[config.mk]
export PLATFORM = asap7
export DESIGN_NAME = or1200_cust5_lanebuf
export DESIGN_NICKNAME = d
export VERILOG_FILES = /design/src/rtl/or1200_cust5_pkg.sv /design/src/rtl/or1200_cust5_wordram.sv /design/src/rtl/or1200_cust5_lanebuf.sv
export SDC_FILE = /design/constraint.sdc
export NUM_CORES = 2
export LEC_CHECK = 0
export BUFFER_PORTS_ARGS = -buffer_cell BUFx2_ASAP7_75t_R
export CAP_MARGIN = 20
export CORE_ASPECT_RATIO = 0.6
export CORE_UTILIZATION = 25
export CORNER = BC
export CTS_CLUSTER_DIAMETER = 50
export DETAILED_ROUTE_END_ITERATION = 10
export GPL_TIMING_DRIVEN = 0
export PLACE_DENSITY = 0.5
export SETUP_SLACK_MARGIN = 2.0
export SLEW_MARGIN = 20
export SYNTH_ARGS = -nofsm -noshare
export SYNTH_HDL_FRONTEND = slang
export SYNTH_SLANG_ARGS = --single-unit
[constraint.sdc]
# times in ps, capacitances in fF
create_clock -name clk -period 305 [get_ports clk]
set_input_delay 15.25 -clock clk [delete_from_list [all_inputs] [get_ports clk]]
set_output_delay 15.25 -clock clk [all_outputs]
set_load 2 [all_outputs]
[src/rtl/or1200_cust5_pkg.sv]
// Shared constants for the l.cust5 lane buffer: op-code field values and FSM encoding.
package or1200_cust5_pkg;

    localparam int unsigned CUST5_OP_W  = 5;
    localparam int unsigned CUST5_IDX_W = 6;

    localparam logic [CUST5_OP_W-1:0] OPC_START  = 5'b00100;
    localparam logic [CUST5_OP_W-1:0] OPC_MIDDLE = 5'b00010;
    localparam logic [CUST5_OP_W-1:0] OPC_END    = 5'b00001;
    localparam logic [CUST5_OP_W-1:0] OPC_READ   = 5'b01000;

    typedef enum logic [2:0] {
        ST_IDLE = 3'd0,
        ST_LOAD = 3'd1,
        ST_FEED = 3'd2,
        ST_WAIT = 3'd3,
        ST_DONE = 3'd4
    } lanebuf_state_e;

endpackage

[src/rtl/or1200_cust5_wordram.sv]
// Word storage with one write port and one registered read port.
// The read register holds when idle and can be zeroed, so it can drive a port directly.
module or1200_cust5_wordram #(
    parameter  int unsigned DW    = 32,
    parameter  int unsigned DEPTH = 16,
    localparam int unsigned AW    = (DEPTH > 1) ? $clog2(DEPTH) : 1
) (
    input  logic          clk,
    input  logic          rst,
    input  logic          we_i,
    input  logic [AW-1:0] waddr_i,
    input  logic [DW-1:0] wdata_i,
    input  logic          rd_en_i,
    input  logic          rd_clr_i,
    input  logic [AW-1:0] raddr_i,
    output logic [DW-1:0] rdata_o
);

    logic [DW-1:0] mem_q [DEPTH];
    logic [DW-1:0] rdata_q;

    // Storage array, no reset needed: unwritten entries are never returned.
    always_ff @(posedge clk) begin
        if (we_i) begin
            mem_q[waddr_i] <= wdata_i;
        end
    end

    // Read register: clear has priority, otherwise load on enable, else hold.
    always_ff @(posedge clk) begin
        if (rst || rd_clr_i) begin
            rdata_q <= '0;
        end else if (rd_en_i) begin
            rdata_q <= mem_q[raddr_i];
        end
    end

    assign rdata_o = rdata_q;

endmodule

[src/rtl/or1200_cust5_lanebuf.sv]
// l.cust5 lane buffer: collects operands from the pipeline, streams them to an
// engine, captures the engine's results and serves indexed reads back to the pipeline.
module or1200_cust5_lanebuf
    import or1200_cust5_pkg::*;
#(
    parameter int unsigned DW        = 32,
    parameter int unsigned IN_DEPTH  = 25,
    parameter int unsigned OUT_DEPTH = 16
) (
    input  logic                   clk,
    input  logic                   rst,
    input  logic                   ex_freeze,
    input  logic                   op_valid,
    input  logic [CUST5_OP_W-1:0]  op_code,
    input  logic [CUST5_IDX_W-1:0] op_index,
    input  logic [DW-1:0]          op_data,
    output logic                   op_stall,
    output logic [DW-1:0]          rd_data,
    output logic                   rd_valid,
    output logic                   err,
    output logic                   eng_in_valid,
    output logic [DW-1:0]          eng_in_data,
    output logic                   eng_in_last,
    input  logic                   eng_in_ready,
    input  logic                   eng_out_valid,
    input  logic [DW-1:0]          eng_out_data,
    input  logic                   eng_out_last
);

    localparam int unsigned ICW = $clog2(IN_DEPTH + 1);
    localparam int unsigned OCW = $clog2(OUT_DEPTH + 1);
    localparam int unsigned IAW = (IN_DEPTH > 1) ? $clog2(IN_DEPTH) : 1;
    localparam int unsigned OAW = (OUT_DEPTH > 1) ? $clog2(OUT_DEPTH) : 1;
    localparam int unsigned RCW = CUST5_IDX_W + 1;

    lanebuf_state_e         state_q, state_d;
    logic [ICW-1:0]         in_cnt_q, in_cnt_d;
    logic [ICW-1:0]         ptr_q, ptr_d;
    logic [OCW-1:0]         out_cnt_q, out_cnt_d;
    logic                   err_q, err_d;
    logic                   pend_q, pend_d;
    logic [CUST5_IDX_W-1:0] pend_idx_q, pend_idx_d;
    logic                   rd_valid_q, rd_valid_d;
    logic                   in_valid_q, in_valid_d;
    logic                   in_last_q, in_last_d;

    logic                   op_acc;
    logic                   in_full;
    logic                   op_stall_c;
    logic                   rd_go;
    logic [CUST5_IDX_W-1:0] rd_idx;

    logic                   opr_we, opr_rd_en, opr_rd_clr;
    logic [IAW-1:0]         opr_waddr, opr_raddr;
    logic                   res_we, res_rd_en, res_rd_clr;
    logic [OAW-1:0]         res_waddr, res_raddr;

    assign op_acc  = op_valid && !ex_freeze;
    assign in_full = (in_cnt_q == ICW'(IN_DEPTH));

    // State and counter registers.
    always_ff @(posedge clk) begin
        if (rst) begin
            state_q    <= ST_IDLE;
            in_cnt_q   <= '0;
            ptr_q      <= '0;
            out_cnt_q  <= '0;
            err_q      <= 1'b0;
            pend_q     <= 1'b0;
            pend_idx_q <= '0;
            rd_valid_q <= 1'b0;
            in_valid_q <= 1'b0;
            in_last_q  <= 1'b0;
        end else begin
            state_q    <= state_d;
            in_cnt_q   <= in_cnt_d;
            ptr_q      <= ptr_d;
            out_cnt_q  <= out_cnt_d;
            err_q      <= err_d;
            pend_q     <= pend_d;
            pend_idx_q <= pend_idx_d;
            rd_valid_q <= rd_valid_d;
            in_valid_q <= in_valid_d;
            in_last_q  <= in_last_d;
        end
    end

    // Next-state: operand feed, result capture, stalled read, then pipeline ops (start wins).
    always_comb begin
        state_d    = state_q;
        in_cnt_d   = in_cnt_q;
        ptr_d      = ptr_q;
        out_cnt_d  = out_cnt_q;
        err_d      = err_q;
        pend_d     = pend_q;
        pend_idx_d = pend_idx_q;
        rd_valid_d = 1'b0;
        in_valid_d = in_valid_q;
        in_last_d  = in_last_q;
        op_stall_c = 1'b0;
        rd_go      = 1'b0;
        rd_idx     = '0;
        opr_we     = 1'b0;
        opr_waddr  = '0;
        opr_rd_en  = 1'b0;
        opr_rd_clr = 1'b0;
        opr_raddr  = '0;
        res_we     = 1'b0;
        res_waddr  = '0;
        res_rd_en  = 1'b0;
        res_rd_clr = 1'b1;
        res_raddr  = '0;

        if (state_q == ST_FEED && in_valid_q && eng_in_ready) begin
            if (in_last_q) begin
                in_valid_d = 1'b0;
                in_last_d  = 1'b0;
                opr_rd_clr = 1'b1;
                state_d    = ST_WAIT;
            end else begin
                opr_rd_en = 1'b1;
                opr_raddr = IAW'(ptr_q);
                ptr_d     = ptr_q + ICW'(1);
                in_last_d = (ptr_q == in_cnt_q - ICW'(1));
            end
        end

        if (state_q == ST_FEED || state_q == ST_WAIT) begin
            if (eng_out_valid) begin
                if (out_cnt_q < OCW'(OUT_DEPTH)) begin
                    res_we    = 1'b1;
                    res_waddr = OAW'(out_cnt_q);
                    out_cnt_d = out_cnt_q + OCW'(1);
                end else begin
                    err_d = 1'b1;
                end
                if (eng_out_last) begin
                    state_d    = ST_DONE;
                    in_valid_d = 1'b0;
                    in_last_d  = 1'b0;
                    opr_rd_en  = 1'b0;
                    opr_rd_clr = 1'b1;
                end
            end
        end else if (eng_out_valid) begin
            err_d = 1'b1;
        end

        if (pend_q) begin
            if (state_q == ST_DONE) begin
                rd_go  = 1'b1;
                rd_idx = pend_idx_q;
                pend_d = 1'b0;
            end else begin
                op_stall_c = 1'b1;
            end
        end

        if (op_acc) begin
            case (op_code)
                OPC_START: begin
                    opr_we     = 1'b1;
                    opr_waddr  = '0;
                    in_cnt_d   = ICW'(1);
                    ptr_d      = '0;
                    out_cnt_d  = '0;
                    err_d      = 1'b0;
                    pend_d     = 1'b0;
                    op_stall_c = 1'b0;
                    rd_go      = 1'b0;
                    res_we     = 1'b0;
                    in_valid_d = 1'b0;
                    in_last_d  = 1'b0;
                    opr_rd_en  = 1'b0;
                    opr_rd_clr = 1'b1;
                    state_d    = ST_LOAD;
                end
                OPC_MIDDLE: begin
                    if (state_q == ST_LOAD && !in_full) begin
                        opr_we    = 1'b1;
                        opr_waddr = IAW'(in_cnt_q);
                        in_cnt_d  = in_cnt_q + ICW'(1);
                    end else begin
                        err_d = 1'b1;
                    end
                end
                OPC_END: begin
                    if (state_q == ST_LOAD && !in_full) begin
                        opr_we     = 1'b1;
                        opr_waddr  = IAW'(in_cnt_q);
                        in_cnt_d   = in_cnt_q + ICW'(1);
                        opr_rd_en  = 1'b1;
                        opr_raddr  = '0;
                        ptr_d      = ICW'(1);
                        in_valid_d = 1'b1;
                        in_last_d  = (in_cnt_q == '0);
                        state_d    = ST_FEED;
                    end else begin
                        err_d = 1'b1;
                    end
                end
                OPC_READ: begin
                    if (state_q == ST_IDLE || state_q == ST_DONE) begin
                        rd_go  = 1'b1;
                        rd_idx = op_index;
                        pend_d = 1'b0;
                    end else begin
                        pend_d     = 1'b1;
                        pend_idx_d = op_index;
                        op_stall_c = 1'b1;
                    end
                end
                default: ;
            endcase
        end

        if (rd_go) begin
            rd_valid_d = 1'b1;
            res_raddr  = OAW'(rd_idx);
            if (RCW'(rd_idx) < RCW'(out_cnt_q)) begin
                res_rd_en  = 1'b1;
                res_rd_clr = 1'b0;
            end
        end
    end

    or1200_cust5_wordram #(
        .DW    (DW),
        .DEPTH (IN_DEPTH)
    ) u_opr_ram (
        .clk      (clk),
        .rst      (rst),
        .we_i     (opr_we),
        .waddr_i  (opr_waddr),
        .wdata_i  (op_data),
        .rd_en_i  (opr_rd_en),
        .rd_clr_i (opr_rd_clr),
        .raddr_i  (opr_raddr),
        .rdata_o  (eng_in_data)
    );

    or1200_cust5_wordram #(
        .DW    (DW),
        .DEPTH (OUT_DEPTH)
    ) u_res_ram (
        .clk      (clk),
        .rst      (rst),
        .we_i     (res_we),
        .waddr_i  (res_waddr),
        .wdata_i  (eng_out_data),
        .rd_en_i  (res_rd_en),
        .rd_clr_i (res_rd_clr),
        .raddr_i  (res_raddr),
        .rdata_o  (rd_data)
    );

    assign op_stall     = op_stall_c;
    assign rd_valid     = rd_valid_q;
    assign err          = err_q;
    assign eng_in_valid = in_valid_q;
    assign eng_in_last  = in_last_q;

endmodule

[asap7_excerpts/config.mk]
# From asap7/config.mk (excerpt)
# A value set with ?= is a default, which the design's own settings replace.
export DONT_USE_CELLS          = *x1p*_ASAP7* *xp*_ASAP7*
export DONT_USE_CELLS          += SDF* ICG*
export MIN_ROUTING_LAYER       ?= M2
export MIN_CLK_ROUTING_LAYER   ?= M4
export MAX_ROUTING_LAYER       ?= M7
[asap7_excerpts/tech.lef]
# From asap7/lef/asap7_tech_1x_201209.lef (excerpt)
LAYER M2
  TYPE ROUTING ;
  DIRECTION HORIZONTAL ;
  WIDTH 0.018 ;
  PITCH 0.045 0.036 ;
END M2
LAYER M3
  TYPE ROUTING ;
  DIRECTION VERTICAL ;
  PITCH 0.036 ;
  WIDTH 0.018 ;
END M3
LAYER M4
  TYPE ROUTING ;
  DIRECTION HORIZONTAL ;
  PITCH 0.048 ;
  WIDTH 0.024 ;
END M4
LAYER M5
  TYPE ROUTING ;
  DIRECTION VERTICAL ;
  PITCH 0.048 ;
  WIDTH 0.024 ;
END M5
LAYER M6
  TYPE ROUTING ;
  DIRECTION HORIZONTAL ;
  PITCH 0.064 ;
  WIDTH 0.032 ;
END M6
LAYER M7
  TYPE ROUTING ;
  DIRECTION VERTICAL ;
  PITCH 0.064 ;
  WIDTH 0.032 ;
  TYPE ROUTING ;
  DIRECTION VERTICAL ;
END M7
# From asap7/lef/asap7sc7p5t_28_R_1x_220121a.lef (excerpt)
SITE asap7sc7p5t
  CLASS CORE ;
  SIZE 0.054 BY 0.270 ;
END asap7sc7p5t
[asap7_excerpts/setRC.tcl]
# From asap7/setRC.tcl (excerpt)
# Resistance in kohm and capacitance in fF, per um of wire. Final timing uses extracted values instead.
set_layer_rc -layer M2 -resistance 4.62311E-02 -capacitance 1.84542E-01
set_layer_rc -layer M3 -resistance 3.63251E-02 -capacitance 1.53955E-01
set_layer_rc -layer M4 -resistance 2.03083E-02 -capacitance 1.89434E-01
set_layer_rc -layer M5 -resistance 1.93005E-02 -capacitance 1.71593E-01
set_layer_rc -layer M6 -resistance 1.18619E-02 -capacitance 1.76146E-01
set_layer_rc -layer M7 -resistance 1.25311E-02 -capacitance 1.47030E-01
set_wire_rc -signal -resistance 3.23151E-02 -capacitance 1.73323E-01
set_wire_rc -clock -resistance 5.13971E-02 -capacitance 1.44549E-01
[asap7_excerpts/cells.lib]
/* Parts of the Liberty data used for synthesis and timing (excerpt, values as in the source). It
   holds, for a selection of cell families, the type with the most instances after synthesis. It
   also covers part of the worst setup path after synthesis. Delay tables are given for some arcs of
   that path, cut to the rows and columns near its slews and loads. Units and nominal conditions,
   the same in each file, are given once. Everything else is left out. */
/* asap7/lib/NLDM/asap7sc7p5t_AO_RVT_FF_nldm_211120.lib.gz */
library (asap7sc7p5t_AO_RVT_FF_nldm_211120) {
  delay_model : table_lookup;
  capacitive_load_unit (1,ff);
  leakage_power_unit : "1pW";
  time_unit : "1ps";
  voltage_unit : "1V";
  nom_temperature : 0;
  nom_voltage : 0.77;
  operating_conditions (PVT_0P77V_0C) {
    process : 1;
    temperature : 0;
    voltage : 0.77;
  }
  cell (AO21x1_ASAP7_75t_R) {
    area : 0.08748;
    leakage_power () {
      value : 82.0151;
    }
    pin (Y) {
      direction : output;
      function : "(A1 * A2) + (B)";
    }
    pin (A1) {
      direction : input;
      capacitance : 0.620008;
    }
    pin (A2) {
      direction : input;
      capacitance : 0.634173;
    }
    pin (B) {
      direction : input;
      capacitance : 0.634463;
    }
  }
}
/* asap7/lib/NLDM/asap7sc7p5t_INVBUF_RVT_FF_nldm_220122.lib.gz */
library (asap7sc7p5t_INVBUF_RVT_FF_nldm_211120) {
  lu_table_template (delay_template_7x7_x1) {
    variable_1 : input_net_transition;
    variable_2 : total_output_net_capacitance;
  }
  cell (BUFx2_ASAP7_75t_R) {
    area : 0.0729;
    pin (Y) {
      direction : output;
      function : "A";
      timing () {
        related_pin : "A";
        timing_sense : positive_unate;
        timing_type : combinational;
        cell_fall (delay_template_7x7_x1) {
          index_1 ("10, 20");
          index_2 ("5.76, 11.52");
          values ( \
            "21.0313, 27.9712", \
            "24.1683, 31.066" \
          );
        }
      }
    }
    pin (A) {
      direction : input;
      capacitance : 0.577042;
    }
  }
}
/* asap7/lib/NLDM/asap7sc7p5t_OA_RVT_FF_nldm_211120.lib.gz */
library (asap7sc7p5t_OA_RVT_FF_nldm_211120) {
  cell (OA21x2_ASAP7_75t_R) {
    area : 0.10206;
    leakage_power () {
      value : 118.393;
    }
    pin (Y) {
      direction : output;
      function : "(A1 * B) + (A2 * B)";
    }
    pin (A1) {
      direction : input;
      capacitance : 0.618357;
    }
    pin (A2) {
      direction : input;
      capacitance : 0.64849;
    }
    pin (B) {
      direction : input;
      capacitance : 0.636321;
    }
  }
}
/* asap7/lib/NLDM/asap7sc7p5t_SIMPLE_RVT_FF_nldm_211120.lib.gz */
library (asap7sc7p5t_SIMPLE_RVT_FF_nldm_250407) {
  lu_table_template (delay_template_7x7) {
    variable_1 : input_net_transition;
    variable_2 : total_output_net_capacitance;
  }
  cell (AND2x2_ASAP7_75t_R) {
    area : 0.08748;
    pin (Y) {
      direction : output;
      function : "(A * B)";
      timing () {
        related_pin : "B";
        timing_sense : positive_unate;
        timing_type : combinational;
        cell_rise (delay_template_7x7) {
          index_1 ("5, 10, 20, 40");
          index_2 ("1.44, 2.88, 5.76");
          values ( \
            "14.5526, 17.064, 21.3821", \
            "16.0074, 18.5079, 22.8394", \
            "18.674, 21.1732, 25.5252", \
            "22.2, 24.7497, 29.1523" \
          );
        }
      }
    }
    pin (A) {
      direction : input;
      capacitance : 0.565527;
    }
    pin (B) {
      direction : input;
      capacitance : 0.577011;
    }
  }
  cell (NAND2x1_ASAP7_75t_R) {
    area : 0.08748;
    cell_leakage_power : 73.0228;
    leakage_power () {
      value : 73.0228;
    }
    pin (Y) {
      direction : output;
      function : "(!A) + (!B)";
      timing () {
        related_pin : "B";
        timing_sense : negative_unate;
        timing_type : combinational;
        cell_fall (delay_template_7x7) {
          index_1 ("10, 20");
          index_2 ("2.88, 5.76");
          values ( \
            "11.0664, 16.9149", \
            "13.8238, 19.9753" \
          );
        }
      }
    }
    pin (A) {
      direction : input;
      capacitance : 1.07898;
    }
    pin (B) {
      direction : input;
      capacitance : 1.08055;
    }
  }
  cell (NOR2x1_ASAP7_75t_R) {
    area : 0.08748;
    cell_leakage_power : 45.8729;
    leakage_power () {
      value : 45.8729;
    }
    pin (Y) {
      direction : output;
      function : "(!A * !B)";
    }
    pin (A) {
      direction : input;
      capacitance : 1.08944;
    }
    pin (B) {
      direction : input;
      capacitance : 1.10419;
    }
  }
}
/* asap7/lib/NLDM/asap7sc7p5t_SEQ_RVT_FF_nldm_220123.lib */
library (asap7sc7p5t_SEQ_RVT_FF_nldm_220123) {
  lu_table_template (delay_template_7x7) {
    variable_1 : input_net_transition;
    variable_2 : total_output_net_capacitance;
  }
  cell (DFFHQNx1_ASAP7_75t_R) {
    area : 0.2916;
    leakage_power () {
      value : 150.698;
    }
    pin (QN) {
      direction : output;
      function : "IQN";
      timing () {
        related_pin : "CLK";
        timing_sense : non_unate;
        timing_type : rising_edge;
        cell_fall (delay_template_7x7) {
          index_1 ("5, 10, 20");
          index_2 ("2.88, 5.76, 11.52");
          values ( \
            "41.5655, 50.4255, 65.2031", \
            "43.095, 51.954, 66.7169", \
            "45.8049, 54.6668, 69.46" \
          );
        }
      }
    }
    pin (CLK) {
      direction : input;
      capacitance : 0.52201;
    }
    pin (D) {
      direction : input;
      capacitance : 0.62135;
    }
    ff (IQN,IQNN) {
      clocked_on : "CLK";
      next_state : "!D";
    }
  }
}
Use of the excerpt's cells after synthesis
Cells by type
  DFFHQNx1: count 1405, area of all instances 409.698 um^2
  AO21x1: count 1092, area of all instances 95.528 um^2
  NAND2x1: count 972, area of all instances 85.031 um^2
  OA21x2: count 835, area of all instances 85.220 um^2
  NOR2x1: count 677, area of all instances 59.224 um^2
  BUFx2: count 555, area of all instances 40.460 um^2
  AND2x2: count 239, area of all instances 20.908 um^2
  types not in the excerpt (32): count 1320, area of all instances 139.093 um^2
  total: count 7095, area of all instances 935.161 um^2

Cell delays on the worst setup path before layout
Ideal clock, no wire load.
Launch
  path type: register to register
  clock arrival at the launching flip-flop: 0.0 ps
Arcs
  DFFHQNx1: arc CLK -> QN, edges rise -> fall, input transition 0.0 ps, load capacitance 4.70 fF, cell delay 45.6 ps
  INVx1: arc A -> Y, edges fall -> rise, input transition 33.2 ps, load capacitance 2.23 fF, cell delay 17.1 ps
  AND5x2: arc D -> Y, edges rise -> rise, input transition 21.3 ps, load capacitance 5.79 fF, cell delay 38.5 ps
  AND2x2: arc B -> Y, edges rise -> rise, input transition 25.2 ps, load capacitance 2.73 fF, cell delay 21.8 ps
  NAND2x1: arc B -> Y, edges rise -> fall, input transition 12.7 ps, load capacitance 3.58 fF, cell delay 13.3 ps
  BUFx3: arc A -> Y, edges fall -> fall, input transition 21.6 ps, load capacitance 5.88 fF, cell delay 21.7 ps
  BUFx2: arc A -> Y, edges fall -> fall, input transition 13.3 ps, load capacitance 6.35 fF, cell delay 22.8 ps
  OR3x1: arc C -> Y, edges fall -> fall, input transition 18.8 ps, load capacitance 2.25 fF, cell delay 27.1 ps
  OR2x2: arc B -> Y, edges fall -> fall, input transition 16.0 ps, load capacitance 1.68 fF, cell delay 19.9 ps
  XOR2x2: arc B -> Y, edges fall -> rise, input transition 8.7 ps, load capacitance 0.58 fF, cell delay 23.4 ps
  AND2x2: arc B -> Y, edges rise -> rise, input transition 6.5 ps, load capacitance 0.62 fF, cell delay 13.6 ps
At the end point
  arrival: 264.8 ps
  data required time: 290.0 ps
  path slack: 25.2 ps

==> run metrics <==
status finished with violations; violated checks setup timing; Final Cell Area 1070 um^2; Yosys warning total 1; Worst-Skew Late Latency 86 ps; clock buffer depth 3; largest family of logic cells by synthesized area compound AO/OA/AOI/OAI gates; Total Power 14.4 mW; final worst path period share 104%; vias in the first global route around 61,000; Synth top area share 43.8%; Worst Clk Skew 11.4 ps; Seq cells post-synth 1,405; most common cell in the netlist DFFHQNx1; CTS tree built; first-pass GRT wire length 43,500 um; I/O Buffers roughly 150; Worst EP arrival roughly 390 ps; Post-DRT Antenna Nets 0; area post-placement 964 um^2; fraction of registers with async set/reset 0%; syn nets 7,177; final setup vio count 54; number of max-cap violations 0; post-detailed-routing wire length 32,900 um; TritonCTS Buffers 74; worst setup margin -11.4 ps; simple logic cell fraction of the synthesized area 20.8%; htree depth 3; ant diodes 0; fraction of layout cells with a size suffix above 1 38.7%; worst slack at placement -57.5 ps; maximum number of pins on one net before global-route repair 27; post-synthesis compound-gate area fraction about 29%; LEAKAGE between 800 and 900 nW; Rows 175; CP required 379 ps; GR Util All Layers 9.32%; dpl cells 7,859; fin crit period 316 ps; nets@finish 8,051; top cell type by total area after synthesis DFFHQNx1; Crit. End Element flop; Core Footprint 3730 um^2; sequential fraction of the synthesis area a little over two fifths; Via density between 8 and 9; crit path max fanout 10; Synth top cells by count 1,405 x DFFHQNx1, 1,092 x AO21x1, 972 x NAND2x1; Syn Inst Count 7,095; mapped cell area 935 um^2; Area Growth Syn to Fin 14.6%; DIE HEIGHT 49.4 um; XOR/XNOR Fraction of Synth Area 0.206%; gr ovfl total 0; Adder-Cell Fraction of Synth Area 0.0561%; Crit Path Class flop to flop; synthesized area per cell 0.132 um^2; DIE WIDTH 81.0 um; worst slew pin tran 115 ps; maximum VDD drop roughly 8000 uV; gpl congestion 0.629; RSZ-0062 raised after global routing true; pwr dens ~13,000 nW/um^2; worst hold path type input port to flop; Max Slew Vio Count 0; via count 74,800; starting density of the core 25.1%; clk sinks 1,405; TNS Setup -276 ps; DR WL/cell 3.80 um; Synth cell types 39; Area contributors post-synth DFFHQNx1 44%, AO21x1 10%, OA21x2 9.1%; DR iter-0 viols 1,632; DR DRC count 0; CP startpoint kind flop; die area 4000 um^2; max_slew headroom 64.0%; post-DP HPWL 25,300 um; top_reg_cell synth DFFHQNx1; Cell Count, Final, Fillers Out between 8,000 and 9,000; I/O pin count approximately 150; root buf cell BUFx16f; CTS clk-pin slew, worst paths 18 ps; DRT Pass-1 Iters 4; Peak Freq 3160 MHz; Final Hold Viols 0
==> cell usage in the layout, fill, tap and decap left out, drive strengths merged, types with 119 or more instances in the layout <==
master,count
AND2,240
OA21,835
AO32,127
OAI21,173
INV,146
OA211,119
DFFHQN,1405
NOR2,680
NAND2,987
OR3,129
AO21,1176
BUF,1583
==> worst paths after layout <==
| kind | slack (ps) | start | cells after the start | to |
|---|---|---|---|---|
| worst max-delay path | -11 | state_q[0] | 9 | u_res_ram.rdata_o[29] |
| worst min-delay path | 27 | eng_out_data[1] | 8 | u_res_ram.mem_q[12][1] |
| worst max register to register | -11 | state_q[0] | 9 | u_res_ram.rdata_o[29] |
| worst min register to register | 44 | u_opr_ram.rdata_o[15] | 2 | u_opr_ram.rdata_o[15] |
==> final cells by class <==
type / count / area [um^2]
Multi-Input combinational cell: 4887 / 470
Clock inverter: 26 / 4.74
Sequential cell: 1405 / 410
Tap cell: 615 / 17.9
Clock buffer: 109 / 38.8
Inverter: 127 / 5.64
Timing Repair Buffer: 805 / 62.4
Buffer: 669 / 62.5
Fill cell: 16200 / 2660
==> power by group <==
| group | leakage [nW] | switching, mW | internal (mW) |
|---|---|---|---|
| sequential | 179 | 0.0570 | 7.02 |
| clock | 42.6 | 2.75 | 3.89 |
| combinational | 595 | 0.324 | 0.366 |
==> cell families (layout without fill, tap and decap cells) <==
| family | after synthesis | in the layout |
|---|---|---|
| simple gates | 2197 | 2199 |
| buf+inv | 805 | 1736 |
| xor+xnor | 12 | 12 |
| flops | 1405 | 1405 |
| compound gates | 2672 | 2672 |
| fa+ha+maj | 4 | 4 |
==> worst max-delay path, stage by stage, from the launching register on <==
cell and delay (ps):
DFFHQNx2 56, AND2x2 30, AND3x2 22, AO32x1 27, BUFx3 23, AOI21x1 34, BUFx2 33, AO221x1 25
AO22x1 19, AND3x2 21
==> stage by stage <==
step | hold WS [ps] | utilization [%]
final | 26.7 | 28.8
after global routing | 15.6 | 28.8
after CTS | 0.208 | 28.4
after detailed placement | 39.0 | 25.9
after global placement | 38.9 | 25.9
after floorplan | 18.8 | -
==> registers in the layout, indices dropped and copies added, names as in the netlist <==
register and flops:
u_opr_ram.mem_q 800, u_res_ram.mem_q 512, u_opr_ram.rdata_o 32, u_res_ram.rdata_o 32, pend_idx_q 6, in_cnt_q 5
out_cnt_q 5, ptr_q 5, state_q 3, eng_in_last 1, eng_in_valid 1, err 1
pend_q 1, rd_valid 1
==> routing by layer <==
| metal | wire length, um | vias up | track usage (%) |
|---|---|---|---|
| M3 | 11800 | 6026 | 13.8 |
| M2 | 15500 | 42500 | 26.7 |
| M5 | 512 | 12 | 1.05 |
| M4 | 5050 | 465 | 4.78 |
| M6 | 8 | 0 | 0 |
| M7 | 0 | - | 0 |
| M1 | - | 25800 | - |
==> repair_timing <==
action                                   CTS  global route
gates resized for setup                  226           219
setup buffers                             26            66
endpoints found under the setup margin   557           598
hold buffers                             554             0
pin swaps                                 19            43
endpoints found under the hold margin   1384             0
gates cloned                               5             7
Note: power is estimated with default switching activity, not from simulation.
